## src/rtl/int_ctrl_prio.sv

```systemverilog
`default_nettype none
// ============================================================================
// int_ctrl_prio : two-level (low/high) nesting interrupt controller for 8051.
// Optional: INTC_RETI_HOLDOFF_EN forces one instruction after RETI.
// Revision 1.0
// ============================================================================
module int_ctrl_prio #(
    parameter int               NUM_SRC    = 5,
    parameter int               VEC_W      = 16,
    parameter logic [VEC_W-1:0] VEC_BASE   = 16'h0003,
    parameter int               VEC_STRIDE = 8,
    localparam int              ID_W       = (NUM_SRC > 1) ? $clog2(NUM_SRC) : 1
) (
    input  logic               clk,
    input  logic               rst_n,
    input  logic               ea,
    input  logic [NUM_SRC-1:0] ie_en,
    input  logic [NUM_SRC-1:0] ip_hi,
    input  logic [NUM_SRC-1:0] src_flag,
    input  logic [NUM_SRC-1:0] src_auto_clr,
    input  logic               cpu_int_ok,
    input  logic               int_ack,
    input  logic               reti,
    output logic               int_req,
    output logic [ID_W-1:0]    int_id,
    output logic [VEC_W-1:0]   int_vec,
    output logic [NUM_SRC-1:0] flag_clr,
    output logic               in_svc_lo,
    output logic               in_svc_hi
);

    typedef enum logic [0:0] {
        IDLE = 1'b0,
        REQ  = 1'b1
    } state_t;

    state_t             state, state_nxt;
    logic [NUM_SRC-1:0] elig, elig_hi, elig_lo, id_hit, flag_clr_nxt;
    logic               cand_vld, cand_lvl, grant_ok, still_pend;
    logic [ID_W-1:0]    cand_id, id_nxt;
    logic [VEC_W-1:0]   vec_nxt;
    logic               lvl, lvl_nxt, svc_lo_nxt, svc_hi_nxt;

    // A source may only interrupt a strictly lower active level.
    assign elig    = {NUM_SRC{ea}} & ie_en & src_flag;
    assign elig_hi = in_svc_hi ? '0 : (elig & ip_hi);
    assign elig_lo = (in_svc_hi | in_svc_lo) ? '0 : (elig & ~ip_hi);

    always_comb begin : arb
        cand_vld = 1'b0;
        cand_lvl = 1'b0;
        cand_id  = '0;
        for (int i = NUM_SRC - 1; i >= 0; i--) begin
            if (elig_lo[i]) begin
                cand_vld = 1'b1;
                cand_lvl = 1'b0;
                cand_id  = ID_W'(i);
            end
        end
        for (int i = NUM_SRC - 1; i >= 0; i--) begin
            if (elig_hi[i]) begin
                cand_vld = 1'b1;
                cand_lvl = 1'b1;
                cand_id  = ID_W'(i);
            end
        end
    end

    always_comb begin : sel
        for (int i = 0; i < NUM_SRC; i++) begin
            id_hit[i] = (int_id == ID_W'(i));
        end
    end

    assign still_pend = ea & (|(id_hit & ie_en & src_flag));

`ifdef INTC_RETI_HOLDOFF_EN
    logic holdoff;

    always_ff @(posedge clk) begin
        if (!rst_n) begin
            holdoff <= 1'b0;
        end else if (reti) begin
            holdoff <= 1'b1;
        end else if (cpu_int_ok) begin
            holdoff <= 1'b0;
        end
    end

    assign grant_ok = cpu_int_ok & ~holdoff;
`else
    assign grant_ok = cpu_int_ok;
`endif

    always_comb begin : fsm_comb
        state_nxt    = state;
        id_nxt       = int_id;
        vec_nxt      = int_vec;
        lvl_nxt      = lvl;
        flag_clr_nxt = '0;
        svc_lo_nxt   = in_svc_lo;
        svc_hi_nxt   = in_svc_hi;
        // RETI retires the innermost level before any same-cycle ack sets one.
        if (reti) begin
            if (in_svc_hi) begin
                svc_hi_nxt = 1'b0;
            end else begin
                svc_lo_nxt = 1'b0;
            end
        end
        case (state)
            IDLE: begin
                if (cand_vld && grant_ok) begin
                    state_nxt = REQ;
                    id_nxt    = cand_id;
                    vec_nxt   = VEC_BASE + VEC_W'(cand_id) * VEC_W'(VEC_STRIDE);
                    lvl_nxt   = cand_lvl;
                end
            end
            REQ: begin
                if (int_ack) begin
                    state_nxt    = IDLE;
                    flag_clr_nxt = id_hit & src_auto_clr;
                    if (lvl) begin
                        svc_hi_nxt = 1'b1;
                    end else begin
                        svc_lo_nxt = 1'b1;
                    end
                end else if (!still_pend) begin
                    state_nxt = IDLE;
                end
            end
            default: state_nxt = IDLE;
        endcase
    end

    always_ff @(posedge clk) begin
        if (!rst_n) begin
            state     <= IDLE;
            int_id    <= '0;
            int_vec   <= VEC_BASE;
            lvl       <= 1'b0;
            flag_clr  <= '0;
            in_svc_lo <= 1'b0;
            in_svc_hi <= 1'b0;
        end else begin
            state     <= state_nxt;
            int_id    <= id_nxt;
            int_vec   <= vec_nxt;
            lvl       <= lvl_nxt;
            flag_clr  <= flag_clr_nxt;
            in_svc_lo <= svc_lo_nxt;
            in_svc_hi <= svc_hi_nxt;
        end
    end

    assign int_req = (state == REQ);

endmodule
`default_nettype wire
```

## config.mk

```make
export PLATFORM = ihp-sg13g2
export DESIGN_NAME = int_ctrl_prio
export DESIGN_NICKNAME = d
export VERILOG_FILES = /design/src/rtl/int_ctrl_prio.sv
export SDC_FILE = /design/constraint.sdc
export NUM_CORES = 1
export LEC_CHECK = 0
export ABC_CLOCK_PERIOD_IN_PS = 3000
export BUFFER_PORTS_ARGS = -buffer_cell sg13g2_buf_2
export CAP_MARGIN = 20
export CORE_AREA = 18 18 81 84
export CTS_BUF_LIST = sg13g2_buf_4 sg13g2_buf_8
export DETAILED_ROUTE_END_ITERATION = 12
export DIE_AREA = 0 0 99 102
export GPL_TIMING_DRIVEN = 0
export PLACE_DENSITY = 0.72
export RECOVER_POWER = 50
export SETUP_SLACK_MARGIN = 0.4
export SKIP_CTS_REPAIR_TIMING = 1
export SYNTH_ARGS = -nofsm -noshare
export SYNTH_HDL_FRONTEND = slang
export SYNTH_SLANG_ARGS = --single-unit
```

## constraint.sdc

```tcl
create_clock -name clk -period 3 [get_ports clk]
set_input_delay 0.6 -clock clk [delete_from_list [all_inputs] [get_ports clk]]
set_output_delay 0.6 -clock clk [all_outputs]
set_load 0.02 [all_outputs]
```

==> impl_metrics.tcl <==
set metrics [dict create \
    timing.rr.start "in_svc_hi" \
    drtAntennaViolNets 0 \
    drc 0 \
    yosysWarnings 1 \
    synth_seq_cells 12 \
    grt_pass1_wl_mm 5.57 \
    port_buffers 39 \
    tightest_slew_ns 0.191 \
    synth.top_cell.area_share_pct 37.5 \
    pre_cts_slack_ns 1.38 \
    worstSetupStartpointType "input port" \
    synthTopCellsByCount "17 x buf_1, 12 x dfrbpq_1, 9 x inv_1, 9 x nand3_1" \
    critPathTopFamily "simple AND/OR/NAND/NOR gates" \
    htree_levels 1 \
    row_count 17 \
    slowest_delay_ns 0.16 \
    ys.flop_type "dfrbpq_1" \
    cts_root_buf "buf_4" \
    grt_overflow 0 \
    drv_fanout 0 \
    fin_crit_sh_pct 47.9 \
    crit_start "ea" \
    antenna_found_initial 0 \
    crit_type "input port to register" \
    drive_gt1_share_pct 21.8 \
    vias 895 \
    io_pins 53 \
    cellPowerDensity_mw_per_mm2 165 \
    cts_buffers 3 \
    final_area_mm2 0.00213 \
    relSlewSlack_pct 92.4 \
    cts_tree "done" \
    grt_use_total_pct 4.99 \
    worstReg2RegEnd "int_id[1]" \
    worstPathArrival_ns 1.47 \
    clk_path_buf_depth 2 \
    syn_area_mm2 0.00157 \
    p_leak_nw 124 \
    critical_path_cell_count 7 \
    cts_sinks 12 \
    dr.pass1.iters 4 \
    slew_violations 0 \
    synth_cell_types 27 \
    final_nets 207 \
    die_w_um 99 \
    grt_pass1_vias 899 \
    fin_ws_ns 1.56 \
    timing.hold.ws_ns 0.290 \
    reg2regPathDepth 6 \
    die_area_mm2 0.0101 \
    die_h_um 102 \
    synth_area_per_cell_um2 14.0 \
    cp_slowest_cell "a221oi_1" \
    setup_viol 0 \
    clock-skew-final_ns 0.000999 \
    yosys.area.top_type "dfrbpq_1" \
    n_tap_cell 0 \
    core_mm2 0.00401 \
    path_cells "buf_2 -> nor2b_1 -> nand2b_1 -> a21oi_1 -> nand3b_1 -> nand2_2 -> a221oi_1" \
    diodes 0 \
    place.gp.congestion 0.530 \
    initial_core_util_pct 39.1 \
    critical_path.max_fanout 5 \
    finalPower_w 0.000350 \
    period_needed_ns 1.44 \
    wl_per_cell_um 20.0 \
    endpoint_kind "register" \
    area_growth_pct 35.8 \
    drv_cap 0 \
    synth_most_common_cell "buf_1" \
    netlist_instances 112 \
    grt_setup_unrepaired "no" \
    cts.clk_slew.worst_paths_ns 0.04 \
    dp.final_hpwl_mm 3.15 \
    crit_end "lvl" \
    yosysSeqAreaShare_pct 37.5 \
    totalWireLength_mm 3.57 \
    worstPathRequired_ns 3.03 \
    clkLatencyLatePin_ns 0.17 \
    metal4_length_um 72 \
    ir_worst_vdd_mv 0.875 \
    drtIter0Drc 51 \
    grt_max_degree 9 \
    status "finished, final reports clean" \
    wirelength_metal2_mm 1.85 \
    reg2reg_slack_ns 1.82 \
    fmax_mhz 695 \
    hold_viol 0 \
    crit_buf_inv 1 \
    min_path_type "register to register" \
    setup_tns_ns 0 \
    synth.area.top_cells "dfrbpq_1 38%, buf_1 7.9%, nor4_2 5.6%" \
    viasPerCell 5.00 \
    placed_area_mm2 0.00210 \
    dr_wl_metal3_mm 1.66 \
]
==> per-layer routing <==
layer	vias to the layer above	GRT usage, %	part of all wire [%]
Metal5	-	0	0
Metal4	0	0	2.0
Metal3	18	7.95	46
Metal2	377	12.4	52
Metal1	500	-	-
==> cell families after synthesis <==
logic type	synth area share (%)
and+or+nand+nor	37.7
buffers and inverters	11.0
AOI/OAI and AO/OA	9.38
DFF	37.5
muxes	3.47
other	0.926
==> where the power goes <==
part / total [W] / internal (W) / switching, W
clock network: 0.0000680 / 0.0000367 / 0.0000312
registers: 0.000223 / 0.000221 / 0.00000205
logic: 0.0000590 / 0.0000246 / 0.0000343
total: 0.000350 / 0.000283 / 0.0000676
==> worst min-delay path by stage <==
stage | start | to | slack, ns | depth (start not counted)
2_1_floorplan | lvl | in_svc_lo | 0.26 | 1
3_3_place_gp | lvl | in_svc_lo | 0.26 | 1
3_5_place_dp | lvl | in_svc_lo | 0.28 | 1
4_1_cts | lvl | in_svc_lo | 0.29 | 1
5_1_grt | lvl | in_svc_lo | 0.32 | 1
6_report | lvl | in_svc_lo | 0.29 | 1
==> per-stage QoR <==
step           std cells  utilization [%]
6_report             179             53.1
5_1_grt              179             53.1
4_1_cts              179             53.5
3_5_place_dp         176             52.4
3_3_place_gp         174             52.1
2_1_floorplan        135                -
==> flip-flops by register name, indices dropped and copies added, names as in the netlist <==
signal     flops
flag_clr       5
int_id         3
in_svc_hi      1
in_svc_lo      1
int_req        1
lvl            1
==> cell usage in the layout (no fill, tap or decap), types with 3 or more instances in the layout <==
| cell type | synthesis | final |
|---|---|---|
| buf_1 | 17 | 29 |
| tiehi | 1 | 14 |
| nand3_1 | 9 | 9 |
| inv_1 | 9 | 9 |
| nor3_1 | 4 | 4 |
| nand2_1 | 4 | 4 |
| a21oi_1 | 5 | 5 |
| nand3b_1 | 4 | 4 |
| dfrbpq_1 | 12 | 12 |
| tielo | 1 | 11 |
| and4_1 | 4 | 4 |
| nor2_1 | 8 | 8 |
| o21ai_1 | 8 | 8 |
| buf_4 | 0 | 3 |
| nand2b_1 | 3 | 3 |
| buf_2 | 0 | 29 |
| nor4_2 | 4 | 4 |
| mux2_1 | 3 | 3 |
| and3_1 | 3 | 3 |
==> area by class of cell <==
type	instances	area [um2]
buffer	17	123
clock buffer	3	43.5
sequential	12	588
tie	25	181
multi-input combinational	72	793
inverter	9	49.0
timing repair buffer	41	350
fill	247	1880
==> worst register-to-register path, stage delays in order, from the launching register on <==
cell and delay, ns:
dfrbpq_1 0.23, nand2b_2 0.17, nor3_2 0.08, nor4_2 0.17, nand3b_1 0.15, nand2_2 0.10, mux2_1 0.17
Power figures use the tool's default switching activity.
